`config.mk`:
```
export PLATFORM = asap7
export DESIGN_NAME = seconds_bcd_display_flat
export DESIGN_NICKNAME = d
export VERILOG_FILES = /design/src/rtl/seconds_display_pkg.sv /design/src/rtl/seconds_bcd_display_if.sv /design/src/rtl/seconds_bcd_display_seg7_decoder.sv /design/src/rtl/seconds_bcd_display.sv /design/src/flat_wrapper.sv
export SDC_FILE = /design/constraint.sdc
export NUM_CORES = 1
export LEC_CHECK = 0
export BUFFER_PORTS_ARGS = -buffer_cell BUFx2_ASAP7_75t_R
export CAP_MARGIN = 40
export CORE_MARGIN = 1.5
export CORE_UTILIZATION = 55
export CORNER = TC
export CTS_BUF_LIST = BUFx4_ASAP7_75t_R
export DETAILED_ROUTE_END_ITERATION = 7
export GPL_TIMING_DRIVEN = 0
export PLACE_DENSITY = 0.88
export SLEW_MARGIN = 20
export SYNTH_ARGS = -nofsm -noshare
export SYNTH_HDL_FRONTEND = slang
export SYNTH_SLANG_ARGS = --single-unit
```
`constraint.sdc`:
```
# times in ps, capacitances in fF
create_clock -name Clk -period 410 [get_ports Clk]
set_input_delay 41 -clock Clk [delete_from_list [all_inputs] [get_ports Clk]]
set_output_delay 41 -clock Clk [all_outputs]
set_load 0.5 [all_outputs]
```
`src/rtl/seconds_display_pkg.sv`:
```
// Shared types and constants for the seconds BCD display block.
package seconds_display_pkg;

  typedef enum logic [1:0] {
    IDLE = 2'd0,
    RUN  = 2'd1,
    HOLD = 2'd2
  } state_e;

  // All segments off on an active-low display.
  localparam logic [6:0] BLANK = 7'h7F;

  // Active-low segment patterns, bit order g..a, for digits 0-9.
  localparam logic [6:0] SEG7 [10] = '{
    7'h40, 7'h79, 7'h24, 7'h30, 7'h19,
    7'h12, 7'h02, 7'h78, 7'h00, 7'h10
  };

endpackage

```
`src/rtl/seconds_bcd_display_if.sv`:
```
// Bus between the upstream counter/controls and the seconds display block.
interface seconds_bcd_display_if #(
  parameter int CNT_W = 26
);

  logic             En;
  logic             Pause;
  logic [CNT_W-1:0] Count;
  logic             CntClr;
  logic             Tick;
  logic             Wrap;
  logic [3:0]       Digit0;
  logic [3:0]       Digit1;
  logic [6:0]       Hex0;
  logic [6:0]       Hex1;

  // Controls and counter value side.
  modport master (
    output En, Pause, Count,
    input  CntClr, Tick, Wrap, Digit0, Digit1, Hex0, Hex1
  );

  // Display block side.
  modport slave (
    input  En, Pause, Count,
    output CntClr, Tick, Wrap, Digit0, Digit1, Hex0, Hex1
  );

endinterface

```
`src/rtl/seconds_bcd_display_seg7_decoder.sv`:
```
// One BCD digit to an active-low 7-segment pattern; non-BCD codes blank.
module seg7_decoder
  import seconds_display_pkg::*;
(
  input  logic [3:0] digit,
  output logic [6:0] seg
);

  // Table lookup for 0-9, blank for anything else.
  always_comb begin
    seg = BLANK;
    if (digit <= 4'd9) seg = SEG7[digit];
  end

endmodule

```
`src/rtl/seconds_bcd_display.sv`:
```
// Terminal-count detector, tick/clear generator, two-digit BCD seconds
// counter and dual 7-segment drive for the DE2 HEX0/HEX1 displays.
module seconds_bcd_display
  import seconds_display_pkg::*;
#(
  parameter int CNT_W    = 26,
  parameter int TERMINAL = 49_999_998,
  parameter int MODULO   = 60
) (
  input  logic                  Clk,
  input  logic                  Clr,
  seconds_bcd_display_if.slave  bus
);

  localparam logic [CNT_W-1:0] TERM_CNT   = CNT_W'(TERMINAL);
  localparam logic [3:0]       LAST_TENS  = 4'((MODULO - 1) / 10);
  localparam logic [3:0]       LAST_UNITS = 4'((MODULO - 1) % 10);

  state_e     state_q, state_d;
  logic       tick_q, tick_d;
  logic       cnt_clr_q, cnt_clr_d;
  logic       wrap_q, wrap_d;
  logic [3:0] digit0_q, digit0_d;
  logic [3:0] digit1_q, digit1_d;
  logic       hit;
  logic [6:0] seg0, seg1;

  // State, tick/clear strobes and BCD digits.
  // NOTE: non-blocking assignments here so every flop samples pre-edge values.
  always_ff @(posedge Clk or posedge Clr) begin
    if (Clr) begin
      state_q   <= IDLE;
      tick_q    <= 1'b0;
      cnt_clr_q <= 1'b1;
      wrap_q    <= 1'b0;
      digit0_q  <= 4'd0;
      digit1_q  <= 4'd0;
    end else begin
      state_q   <= state_d;
      tick_q    <= tick_d;
      cnt_clr_q <= cnt_clr_d;
      wrap_q    <= wrap_d;
      digit0_q  <= digit0_d;
      digit1_q  <= digit1_d;
    end
  end

  // Next-state, terminal-count hit and BCD increment.
  // NOTE: every output gets a default first so no path leaves a latch.
  always_comb begin
    state_d  = state_q;
    tick_d   = 1'b0;
    wrap_d   = 1'b0;
    digit0_d = digit0_q;
    digit1_d = digit1_q;

    // The cnt_clr_q mask suppresses a second hit while the counter clears.
    hit = (state_q == RUN) && bus.En && (bus.Count == TERM_CNT) && !cnt_clr_q;

    unique case (state_q)
      IDLE:    if (bus.En && !bus.Pause) state_d = RUN;
      RUN:     if (bus.Pause)            state_d = HOLD;
      HOLD:    if (!bus.Pause)           state_d = RUN;
      default:                           state_d = IDLE;
    endcase

    // Hold the counter cleared whenever either side of the edge is not RUN,
    // so it restarts from zero and stays cleared from the first HOLD cycle.
    cnt_clr_d = hit || (state_q != RUN) || (state_d != RUN);
    tick_d    = hit;

    if (hit) begin
      if (digit1_q == LAST_TENS && digit0_q == LAST_UNITS) begin
        digit0_d = 4'd0;
        digit1_d = 4'd0;
        wrap_d   = 1'b1;
      end else if (digit0_q == 4'd9) begin
        digit0_d = 4'd0;
        digit1_d = digit1_q + 4'd1;
      end else begin
        digit0_d = digit0_q + 4'd1;
      end
    end
  end

  seg7_decoder u_seg0 (.digit(digit0_q), .seg(seg0));
  seg7_decoder u_seg1 (.digit(digit1_q), .seg(seg1));

  assign bus.CntClr = cnt_clr_q;
  assign bus.Tick   = tick_q;
  assign bus.Wrap   = wrap_q;
  assign bus.Digit0 = digit0_q;
  assign bus.Digit1 = digit1_q;
  assign bus.Hex0   = (state_q == IDLE) ? BLANK : seg0;
  assign bus.Hex1   = (state_q == IDLE) ? BLANK : seg1;

endmodule

```
`src/flat_wrapper.sv`:
```
// flat-port wrapper written by rule: the top's interface ports become plain ports
module seconds_bcd_display_flat import seconds_display_pkg::*;
#(
  parameter int CNT_W    = 26,
  parameter int TERMINAL = 49_999_998,
  parameter int MODULO   = 60
)
  (Clk, Clr, bus_En, bus_Pause, bus_Count, bus_CntClr, bus_Tick, bus_Wrap, bus_Digit0, bus_Digit1, bus_Hex0, bus_Hex1);
  seconds_bcd_display_if #(.CNT_W(CNT_W)) bus_i ();
  input  logic Clk;
  input  logic Clr;
  input wire logic [$bits(bus_i.En)-1:0] bus_En;
  input wire logic [$bits(bus_i.Pause)-1:0] bus_Pause;
  input wire logic [$bits(bus_i.Count)-1:0] bus_Count;
  output wire logic [$bits(bus_i.CntClr)-1:0] bus_CntClr;
  output wire logic [$bits(bus_i.Tick)-1:0] bus_Tick;
  output wire logic [$bits(bus_i.Wrap)-1:0] bus_Wrap;
  output wire logic [$bits(bus_i.Digit0)-1:0] bus_Digit0;
  output wire logic [$bits(bus_i.Digit1)-1:0] bus_Digit1;
  output wire logic [$bits(bus_i.Hex0)-1:0] bus_Hex0;
  output wire logic [$bits(bus_i.Hex1)-1:0] bus_Hex1;
  assign bus_i.En = bus_En;
  assign bus_i.Pause = bus_Pause;
  assign bus_i.Count = bus_Count;
  assign bus_CntClr = bus_i.CntClr;
  assign bus_Tick = bus_i.Tick;
  assign bus_Wrap = bus_i.Wrap;
  assign bus_Digit0 = bus_i.Digit0;
  assign bus_Digit1 = bus_i.Digit1;
  assign bus_Hex0 = bus_i.Hex0;
  assign bus_Hex1 = bus_i.Hex1;
  seconds_bcd_display #(.CNT_W(CNT_W), .TERMINAL(TERMINAL), .MODULO(MODULO)) u_core (.Clk(Clk), .Clr(Clr), .bus(bus_i));
endmodule
```
### Word level (Yosys, flattened, before mapping)

Memories as Yosys holds them, arrays and structs flattened.
Index checks and enable logic that the tools add are counted.

* bits in registers: 13
* latch bits: 0
* bits in writable memories: 0
* ROM bits: 224
* word-level logic and storage cells: 53
* memories kept: 2

Memory list
* (name not given): words 16, bits a word 7, rd ports 1, clocked after memory_dff 0, wr ports 0, RTL line seconds_bcd_display_seg7_decoder.sv:12 `if (digit <= 4'd9) seg = SEG7[digit];`
* (name not given): words 16, bits a word 7, rd ports 1, clocked after memory_dff 0, wr ports 0, RTL line seconds_bcd_display_seg7_decoder.sv:12

* $add $sub $neg: 2
* $mul: 0
* divide/modulo/power cells: 0
* magnitude comparators: 4
* equal/unequal tests: 7
* shifts and indexed selects: 0
* mux-type cells: 18
* bitwise logic cells: 2
* reductions and logical operators: 12

Operators by type and width (count)
* $mux W7: 8
* $eq A26 B26 Y1 const B: 1
* $mux W4: 4
* $ge A5 B5 Y1 const B: 2
* $not A4 Y5: 2
* $add A4 B1 Y4 const B: 2
* $le A4 B4 Y1 const B: 2
* $mux W2: 3
* $pmux W2 S3: 1
* $logic_and A1 B1 Y1: 5
* $eq A4 B3 Y1 const B: 1
* $eq A4 B4 Y1 const B: 1
* $ne A2 B1 Y1 const B: 2
* $eq A2 B1 Y1 const B: 1
* $eq A2 B2 Y1 const B: 1
* $logic_not A1 Y1: 2
* $logic_not A2 Y1: 1
* $logic_or A1 B1 Y1: 2
* $mux W1: 2
* $reduce_and A2 Y1: 1
* $reduce_bool A2 Y1: 1

### Depth between registers and ports, before layout

Gate-level depths: netlist (run 1).

* depth in word-level cells: 6
* gate-level depth with buffers: 6
* depth with buffers taken out: 5

### Modules after synthesis

Synthesis (run 1) repeated with hierarchy kept, for this count alone.

* cell total of the unflattened synthesis: 150
* area total of the unflattened synthesis: 17.496 um^2

Modules (own cells, without submodules)
* seconds_bcd_display: instances 1, cells an instance 104, area each 13.297 um^2, sequential area each 4.928 um^2
* seg7_decoder: instances 2, cells an instance 23, area each 2.100 um^2, sequential area each 0.000 um^2

### Least setup slack after synthesis (run 1)

Ideal clock, no wire load.

* path type: flip-flop to flip-flop
* from: register u_core.state_q[0]
* to: register u_core.digit0_q[2] (netlist: u_core.bus.Digit0[2])
* library setup time: 24.8 ps
* arrival: 216.1 ps
* data required time: 385.2 ps
* path slack: 169.1 ps
* cell stages (with the launch flop): 6
* buffers on the path: 0
* period minus slack after synthesis: 240.9 ps
* path through: DFFASRHQNx1 -> INVx1 -> AND2x2 -> AND4x1 -> AND3x1 -> XNOR2x1

* longest elaborated chain between the ends: 4

Ends and longest elaborated chain
* from (decl): RTL line seconds_bcd_display.sv:19 `state_e state_q, state_d;`
* from (signal assigned): RTL line seconds_bcd_display.sv:39 `state_q <= state_d;`
* $eq A2 B1 Y1: RTL line seconds_bcd_display.sv:58 `hit = (state_q == RUN) && bus.En && (bus.Count == TERM_CNT) && !cnt_clr_q;`
* $logic_and A1 B1 Y1 (3 in a row): RTL line seconds_bcd_display.sv:58
* to (signal assigned): RTL line seconds_bcd_display.sv:43 `digit0_q <= digit0_d;`
* to (decl): RTL line seconds_bcd_display.sv:23 `logic [3:0] digit0_q, digit0_d;`

Every way passes these cells.
A chain may end at the register's enable or synchronous reset.

### Worst setup path in the final report (run 1)

* from: register u_core.state_q[1]
* to: output port bus_Hex1[6]

* longest elaborated chain between the ends: 2

Ends and longest elaborated chain
* $logic_not A2 Y1: RTL line seconds_bcd_display.sv:95 `assign bus.Hex1 = (state_q == IDLE) ? BLANK : seg1;`
* $mux W7: RTL line seconds_bcd_display.sv:95
* to (decl): RTL line flat_wrapper.sv:21 `output wire logic [$bits(bus_i.Hex1)-1:0] bus_Hex1;`

Every way passes these cells.

==> results of run 1 <==
synth_stat cells, types with 2 or more instances:
cell,instances,area share
OR3x1,6,0.029
INVx1,30,0.073
OR4x1,7,0.040
AND2x2,8,0.039
AO22x1,2,0.015
AO21x1,16,0.078
XNOR2x1,4,0.039
OAI21x1,2,0.013
AND4x1,7,0.040
AO21x2,2,0.011
AND5x2,3,0.049
OR3x2,2,0.011
BUFx3,2,0.0098
NOR2x1,6,0.029
OA21x2,10,0.057
BUFx2,6,0.024
NAND2x1,6,0.029
AND3x1,6,0.029
AO221x1,4,0.033
DFFASRHQNx1,13,0.28
worst max-delay path: stages, from the launching register on:
cell	delay, ps
DFFASRHQNx1	82
NAND2x1	62
OAI21x1	25
AO221x1	35
BUFx2	20
logic make-up after synthesis:
kind of cell	share of synthesized area
flip-flops	0.275
AO/OA/AOI/OAI	0.228
XOR/XNOR	0.0480
buffers and inverters	0.111
other	0.00244
AND/OR/NAND/NOR	0.336
how the worst min path moves through the flow:
stage / start / end / cells past startpoint
CTS: bus_Pause / u_core.state_q[1]$_DFF_PP0_ / 2
global placement: bus_Pause / u_core.state_q[1]$_DFF_PP0_ / 2
global route: bus_Pause / u_core.state_q[1]$_DFF_PP0_ / 2
finish: bus_Pause / u_core.state_q[1]$_DFF_PP0_ / 2
detailed placement: bus_Pause / u_core.state_q[1]$_DFF_PP0_ / 2
floorplan: bus_Pause / u_core.state_q[1]$_DFF_PP0_ / 1
layout make-up:
cell class | instances | share of cell area
Timing Repair Buffer | 54 | 0.164
Clock buffer | 4 | 0.0170
Tap cell | 40 | 0.0487
Inverter | 31 | 0.0572
Sequential cell | 13 | 0.206
Buffer | 8 | 0.0256
Tie cell | 13 | 0.0237
Multi-Input combinational cell | 100 | 0.458
per-layer routing:
metal,part of all wire,GRT usage,wire length [µm],up-vias
M7,0,0,0,-
M6,0,0,0,0
M5,0.038,0.0179,16,0
M4,0.17,0.0506,72,32
M3,0.49,0.141,206,124
M2,0.30,0.123,126,804
M1,-,-,-,645
power breakdown:
group | leakage (nW) | internal [mW] | switching [mW]
logic | 18.9 | 0.0139 | 0.0107
registers | 2.06 | 0.0250 | 0.00109
clock network | 0.477 | 0.0174 | 0.0115
total | 21.4 | 0.0564 | 0.0234
sequential cells by signal, indices dropped and copies added, names as in the netlist:
signal             cells
u_core.bus.CntClr      1
u_core.bus.Digit0      4
u_core.bus.Digit1      4
u_core.bus.Tick        1
u_core.bus.Wrap        1
u_core.state_q         2
stage by stage:
step	cell area [µm²]	hold slack [ps]	power (mW)
final	24.0	10.8	0.0797
after global routing	24.0	9.97	0.0835
after global placement	23.5	64.1	0.0511
after floorplan	18.4	43.9	0.0393
after detailed placement	23.5	64.7	0.0516
after CTS	24.0	10.3	0.0804
==> results.cfg, run 1 <==
[place]
hpwl_um = 362
post-place-ws_ps = 152
port_buffers = 54
dp_cells = 259
place_congestion = 0.539

[critical_path]
rr_startpoint = u_core.state_q[0]$_DFF_PP0_
critPathMaxFanout = 9
worstSetupStartpointType = flip-flop
crit_end = bus_Hex1[6]
reg2reg_depth = 5
regToRegSetupSlack_ps = 155
endpoint_kind = output port
r2r-end = u_core.bus.Digit0[3]$_DFFE_PP0P_
criticalPathCategory = flip-flop to output port
setup.worst_path.start = u_core.state_q[1]$_DFF_PP0_
critPathRequiredTime_ps = 369
cp.arrival_ps = 272

[logic_synthesis]
synth_seq_area_share = 0.275
synth_cell_type_count = 31
synthCells = 153
ys.flop_type = DFFASRHQNx1
synth-seq-cells = 13
synth_warnings = 1
async_flop_share = 1.00
netlist_area_um2 = 17.9
synth.avg_cell_area_um2 = 0.117

[clock_tree]
cts_buffers = 3
cts_root_buffer = BUFx4
cts_resized = 0
htree_levels = 1
postCtsSetupRepairBufs = 0
postCtsHoldBufs = 0
cts.sinks = 13
clockBufferDepth = 2
cts_tree = built
path_clk_slew_ps = 17
clk_latency_ps = 49

[timing]
period_share = 0.764
slew_headroom = 0.662
hold_viol_final = 0
period_needed_ps = 313
report.final.slew_viol_count = 0
fmax_mhz = 3190
finalSetupViolations = 0
worstMarginPinSlew_ps = 108
rsz0062_at_grt = false
tns_ps = 0
layout_setup_ws_ps = 96.7
skew_ps = 2.23

[drt]
drc_errors = 0
drt-total-wl_um = 422
dr.pass1.iters = 4
avgViaCountPerCell = 6.10
ant_nets = 0
drtIter0Drc = 51
routed-via-count = 1605
routedWlPerCell_um = 1.60

[cells_and_area]
area_delta_synth_final_pct = 33.7
num-nets-final = 254
finalNonFillerCells = 263
n_fill_cell = 156
drive_gt1_frac = 0.444
utilization = 0.782
final_common_cell = BUFx2
multi_input_area_um2 = 11.0
most-common-layout-cells = 60 x BUFx2, 30 x INVx1, 16 x AO21x1
seq_area_um2 = 4.93
num_antenna_cells = 0

[floorplanning]
core_um2 = 30.6
initial_core_util = 0.585
io_pins = 55
dieArea_um2 = 75.8
die_h_um = 8.71
die_w_um = 8.71
num_rows = 20

[grt]
grt_start_max_net_pins = 14
grt_pass1_wl_um = 696
grtUsageTotal = 0.0683
grt_pass1_vias = 1546
gr-total-overflow = 0

[pwr]
ir_worst_vdd_mv = 2.66
power.leakage_nw = 21.4
power.density_nw_per_um2 = 3330

[run_status]
status = finished, final reports clean

[hold_path]
hp-class = input pin to flip-flop

[flow_run]
drv_cap = 0
Note: power is estimated with default switching activity, not from simulation.
==> run 2: changes to the inputs <==
Settings changed: ABC_AREA set to 1, CORE_UTILIZATION 55 to 49, PLACE_DENSITY 0.88 to 0.8.
Clock period 410 ps to 283 ps, I/O delays scaled along.
==> results.cfg, run 2 <==
[run_status]
status = finished, final reports clean

[grt]
gr-total-overflow = 0
grt_pass1_vias = 1750
grtUsageTotal = 0.0557
grt_pass1_wl_um = 727
grt_start_max_net_pins = 14

[critical_path]
critPathRequiredTime_ps = 255
cp.arrival_ps = 248
regToRegSetupSlack_ps = 43
cp_slowest_stage_delay_ps = 69
r2r-end = u_core.bus.Digit1[1]$_DFFE_PP0P_
crit_chain = AND2x2, BUFx3, AO21x2, OR3x1, BUFx2
criticalPathCategory = flip-flop to output port
rr_startpoint = u_core.state_q[1]$_DFF_PP0_
endpoint_kind = output port
path_buf_inv = 2
crit_cells = 5
worstSetupStartpointType = flip-flop
cp_top_family = flip-flops
reg2reg_depth = 8
critPathMaxFanout = 6
cp_slowest_cell = DFFASRHQNx1

[place]
hpwl_um = 373
post-place-ws_ps = 36.7
dp_cells = 312
place_congestion = 0.505
port_buffers = 54
dpl_cell_area_um2 = 28.4

[drt]
avgViaCountPerCell = 5.31
drc_errors = 0
dr.pass1.iters = 2
drtIter0Drc = 6
ant_nets = 0
routed-via-count = 1738
routedWlPerCell_um = 1.30
drt-total-wl_um = 426

[logic_synthesis]
synthCells = 198
synth_largest_area_cell = DFFASRHQNx1
netlist_area_um2 = 22.5
synth-seq-cells = 13
synth_cell_type_count = 26
async_flop_share = 1.00
yosys-top-cells-count = 39 x NOR2x1, 28 x NAND2x1, 16 x INVx1, 16 x INVx2, 16 x NAND2x2
synth.area.top_cells = DFFASRHQNx1 22%, NOR2x1 15%, NAND2x1 11%
synth_seq_area_share = 0.219
synth.avg_cell_area_um2 = 0.114
synth.most_common_cell = NOR2x1
synth_warnings = 1
ys.flop_type = DFFASRHQNx1
synth_top_area_frac = 0.219

[timing]
holdWs_ps = 2.05
fmax_mhz = 3620
worstMarginPinSlew_ps = 112
slew_headroom = 0.649
skew_ps = 1.93
period_share = 0.976
layout_setup_ws_ps = 6.92
report.final.slew_viol_count = 0
rsz0062_at_grt = false
tns_ps = 0
period_needed_ps = 276
hold_viol_final = 0
finalSetupViolations = 0

[cells_and_area]
seq_area_um2 = 4.93
utilization = 0.681
area_delta_synth_final_pct = 32.2
n_fill_cell = 262
num_antenna_cells = 0
most-common-layout-cells = 55 x BUFx2, 39 x NOR2x1, 28 x NAND2x1
final_common_cell = BUFx2
drive_gt1_frac = 0.491
multi_input_area_um2 = 15.6
fin_area_um2 = 29.8
finalNonFillerCells = 327
num-nets-final = 310

[flow_run]
drv_cap = 0

[floorplanning]
die_h_um = 9.78
core_um2 = 43.7
io_pins = 55
num_rows = 24
die_w_um = 9.78
initial_core_util = 0.515
dieArea_um2 = 95.6

[clock_tree]
cts.sinks = 13
clk_latency_ps = 49
clockBufferDepth = 2
path_clk_slew_ps = 18
cts_buffers = 3
htree_levels = 1
cts_tree = built
cts_root_buffer = BUFx4

[pwr]
finalPower_uw = 130
power.density_nw_per_um2 = 4380
power.leakage_nw = 25.4
ir_worst_vdd_mv = 1.55

[hold_path]
hp-class = input pin to asynchronous set/reset pin
run 2: area by class of cell:
class / instances / share of cell area
clock buffer: 3 / 0.0103
multi-input combinational: 148 / 0.522
clock inverter: 1 / 0.00196
timing repair buffer: 65 / 0.164
inverter: 34 / 0.0612
buffer: 2 / 0.00881
sequential: 13 / 0.165
tie: 13 / 0.0191
tap: 48 / 0.0470
run 2: worst max path at each step:
stage                                           startpoint                               end
final                          u_core.state_q[0]$_DFF_PP0_                       bus_Hex0[4]
after global routing      u_core.bus.Digit0[1]$_DFFE_PP0P_                       bus_Hex0[3]
after CTS                      u_core.state_q[1]$_DFF_PP0_                       bus_Hex0[4]
after detailed placement       u_core.state_q[1]$_DFF_PP0_                       bus_Hex1[4]
after global placement         u_core.state_q[1]$_DFF_PP0_                       bus_Hex1[4]
after floorplan                u_core.bus.CntClr$_DFF_PP1_  u_core.bus.Digit1[1]$_DFFE_PP0P_
run 2: worst register-to-register path, stage delays in order (launching register included):
cell	delay [ps]
DFFASRHQNx1	66
BUFx3	27
NAND2x2	20
INVx3	14
NAND2x2	15
NOR2x2	16
NAND2x2	31
OAI21x1	21
NAND2x2	15
run 2: repair_timing:
action / CTS / global route
setup buffers: 4 / 6
endpoints found under the setup margin: 8 / 5
hold buffers: 1 / 0
endpoints found under the hold margin: 1 / 0
resized for setup: 3 / 2
pin swaps: 1 / 2
run 2: power breakdown:
part | switching (mW) | total [mW] | internal, mW
clock network | 0.0185 | 0.0385 | 0.0200
registers | 0.00139 | 0.0378 | 0.0364
logic | 0.0269 | 0.0541 | 0.0272
run 2: logic make-up (layout without fill, tap and decap cells):
logic type	count (synthesis)	in the layout	synth area share
buffers and inverters	36	105	0.0893
flip-flops	13	13	0.219
AND/OR/NAND/NOR	118	118	0.546
XOR/XNOR	4	4	0.0291
other	1	13	0.00194
AO/OA/AOI/OAI	26	26	0.115
run 2: per-layer routing:
layer | vias up | part of all wire | GRT usage | wire [µm]
M2 | 876 | 0.37 | 0.116 | 156
M1 | 747 | - | - | -
M4 | 24 | 0.10 | 0.0208 | 43
M5 | 0 | 0.061 | 0.0263 | 26
M6 | 0 | 0 | 0 | 0
M3 | 91 | 0.47 | 0.109 | 200
M7 | - | 0 | 0 | 0
==> run 3: changes to the inputs <==
Settings changed: CORE_ASPECT_RATIO set to 0.75.
==> results.cfg, run 3 (same netlist as run 2, synthesis figures left out) <==
[critical_path]
rr_startpoint = u_core.bus.CntClr$_DFF_PP1_
setup.worst_path.start = u_core.state_q[1]$_DFF_PP0_
cp.arrival_ps = 254
critPathRequiredTime_ps = 255
reg2reg_depth = 7
critPathMaxFanout = 6
worstSetupStartpointType = flip-flop
regToRegSetupSlack_ps = 49
criticalPathCategory = flip-flop to output port
endpoint_kind = output port

[pwr]
power.leakage_nw = 25.1
power.density_nw_per_um2 = 4600
switchingPower_uw = 45.7
switching_share = 0.336
p_clk_frac = 0.312
p_int_uw = 90.2
seqPwrFrac = 0.280
ir_worst_vdd_mv = 2.02
power.share.combinational = 0.408

[timing]
hold_viol_final = 0
period_needed_ps = 282
worstMarginPinSlew_ps = 113
layout_setup_ws_ps = 0.791
tns_ps = 0
period_share = 0.997
rsz0062_at_grt = true
report.final.slew_viol_count = 0
slew_headroom = 0.647
fmax_mhz = 3540
finalSetupViolations = 0
skew_ps = 1.77

[drt]
routed-via-count = 1723
dr_wl_m4_um = 46
wl_m3_um = 181
drtIter0Drc = 26
dr.pass1.iters = 4
avgViaCountPerCell = 5.40
drt-total-wl_um = 416
ant_nets = 0
drc_errors = 0
routedWlPerCell_um = 1.30
routedLengthm2_um = 167

[floorplanning]
core_um2 = 44.1
die_h_um = 8.87
dieArea_um2 = 96.1
io_pins = 55
num_rows = 21
die_w_um = 10.8
initial_core_util = 0.511

[place]
port_buffers = 54
dpl_cell_area_um2 = 28.2
dp_cells = 306
hpwl_um = 381
post-place-ws_ps = 35.8
place_congestion = 0.543

[clock_tree]
cts_tree = built
clockBufferDepth = 2
path_clk_slew_ps = 17
cts_buffers = 3
cts.sinks = 13
htree_levels = 1
cts_root_buffer = BUFx4
clk_latency_ps = 48

[cells_and_area]
finalNonFillerCells = 319
num_antenna_cells = 0
most-common-layout-cells = 48 x BUFx2, 39 x NOR2x1, 28 x NAND2x1
utilization = 0.670
n_fill_cell = 280
drive_gt1_frac = 0.484
area_delta_synth_final_pct = 31.1
fin_area_um2 = 29.5
final_common_cell = BUFx2
num-nets-final = 308

[grt]
grt_pass1_wl_um = 694
grtUsageTotal = 0.0547
gr-total-overflow = 0
grt_pass1_vias = 1647
grt_start_max_net_pins = 14

[hold_path]
hp-class = input pin to asynchronous set/reset pin

[run_status]
status = finished, final reports clean

[flow_run]
drv_cap = 0
[run 3: cell types whose count changed in the layout (fill, tap and decap cells not counted), sizes merged]
cell / previous run / this run
INV: 35 / 34
BUF: 70 / 69
[run 3: power by group through the flow]
stage          Clock [mW]  Sequential (mW)  Combinational [mW]
3_5_place_dp            0           0.0389              0.0513
2_1_floorplan           0           0.0388              0.0299
5_1_grt            0.0455           0.0381              0.0587
6_report           0.0424           0.0380              0.0555
3_3_place_gp            0           0.0389              0.0507
4_1_cts            0.0433           0.0380              0.0540
[run 3: final timing paths]
check / end
max: bus_Hex0[4]
min: u_core.bus.Digit1[3]$_DFFE_PP0P_
max reg2reg: u_core.bus.Digit1[1]$_DFFE_PP0P_
min reg2reg: u_core.bus.Digit1[0]$_DFFE_PP0P_
max in group asynchronous: u_core.bus.CntClr$_DFF_PP1_
min in group Clk: u_core.state_q[1]$_DFF_PP0_
[run 3: timing repair]
| action | in CTS | in global routing |
|---|---|---|
| endpoints found under the hold margin | 1 | 0 |
| setup buffers | 3 | 5 |
| pin swaps | 1 | 1 |
| endpoints found under the setup margin | 8 | 8 |
| hold buffers | 1 | 0 |
| gates resized for setup | 3 | 7 |
[run 3: worst max-delay path: stages, from the launching register on]
cell,delay (ps)
DFFASRHQNx1,73
AND2x2,33
BUFx3,20
AO21x2,32
OR3x1,30
BUFx3,18
[run 3: per-layer routing]
| layer | track usage | part of all wire |
|---|---|---|
| M5 | 0.0229 | 0.053 |
| M4 | 0.0237 | 0.11 |
| M6 | 0 | 0 |
| M2 | 0.127 | 0.40 |
| M7 | 0 | 0 |
| M3 | 0.0963 | 0.44 |
[run 3: final cells by class]
class                   count  area [µm²]  share of cell area
inverters                  34        1.81              0.0612
repair buffers             63        4.81               0.163
multi-input cells         148        15.6               0.527
tie cells                  13       0.569              0.0192
clock buffers               4       0.408              0.0138
flip-flops and latches     13        4.93               0.167
well taps                  42        1.22              0.0415
plain buffers               2       0.233             0.00790
[run 3: metrics by stage]
| stage | power, mW | hold slack [ps] |
|---|---|---|
| 6_report | 0.136 | 2.29 |
| 3_5_place_dp | 0.0902 | 51.7 |
| 4_1_cts | 0.135 | 3.44 |
| 3_3_place_gp | 0.0896 | 51.3 |
| 5_1_grt | 0.142 | 5.40 |
| 2_1_floorplan | 0.0686 | 30.6 |
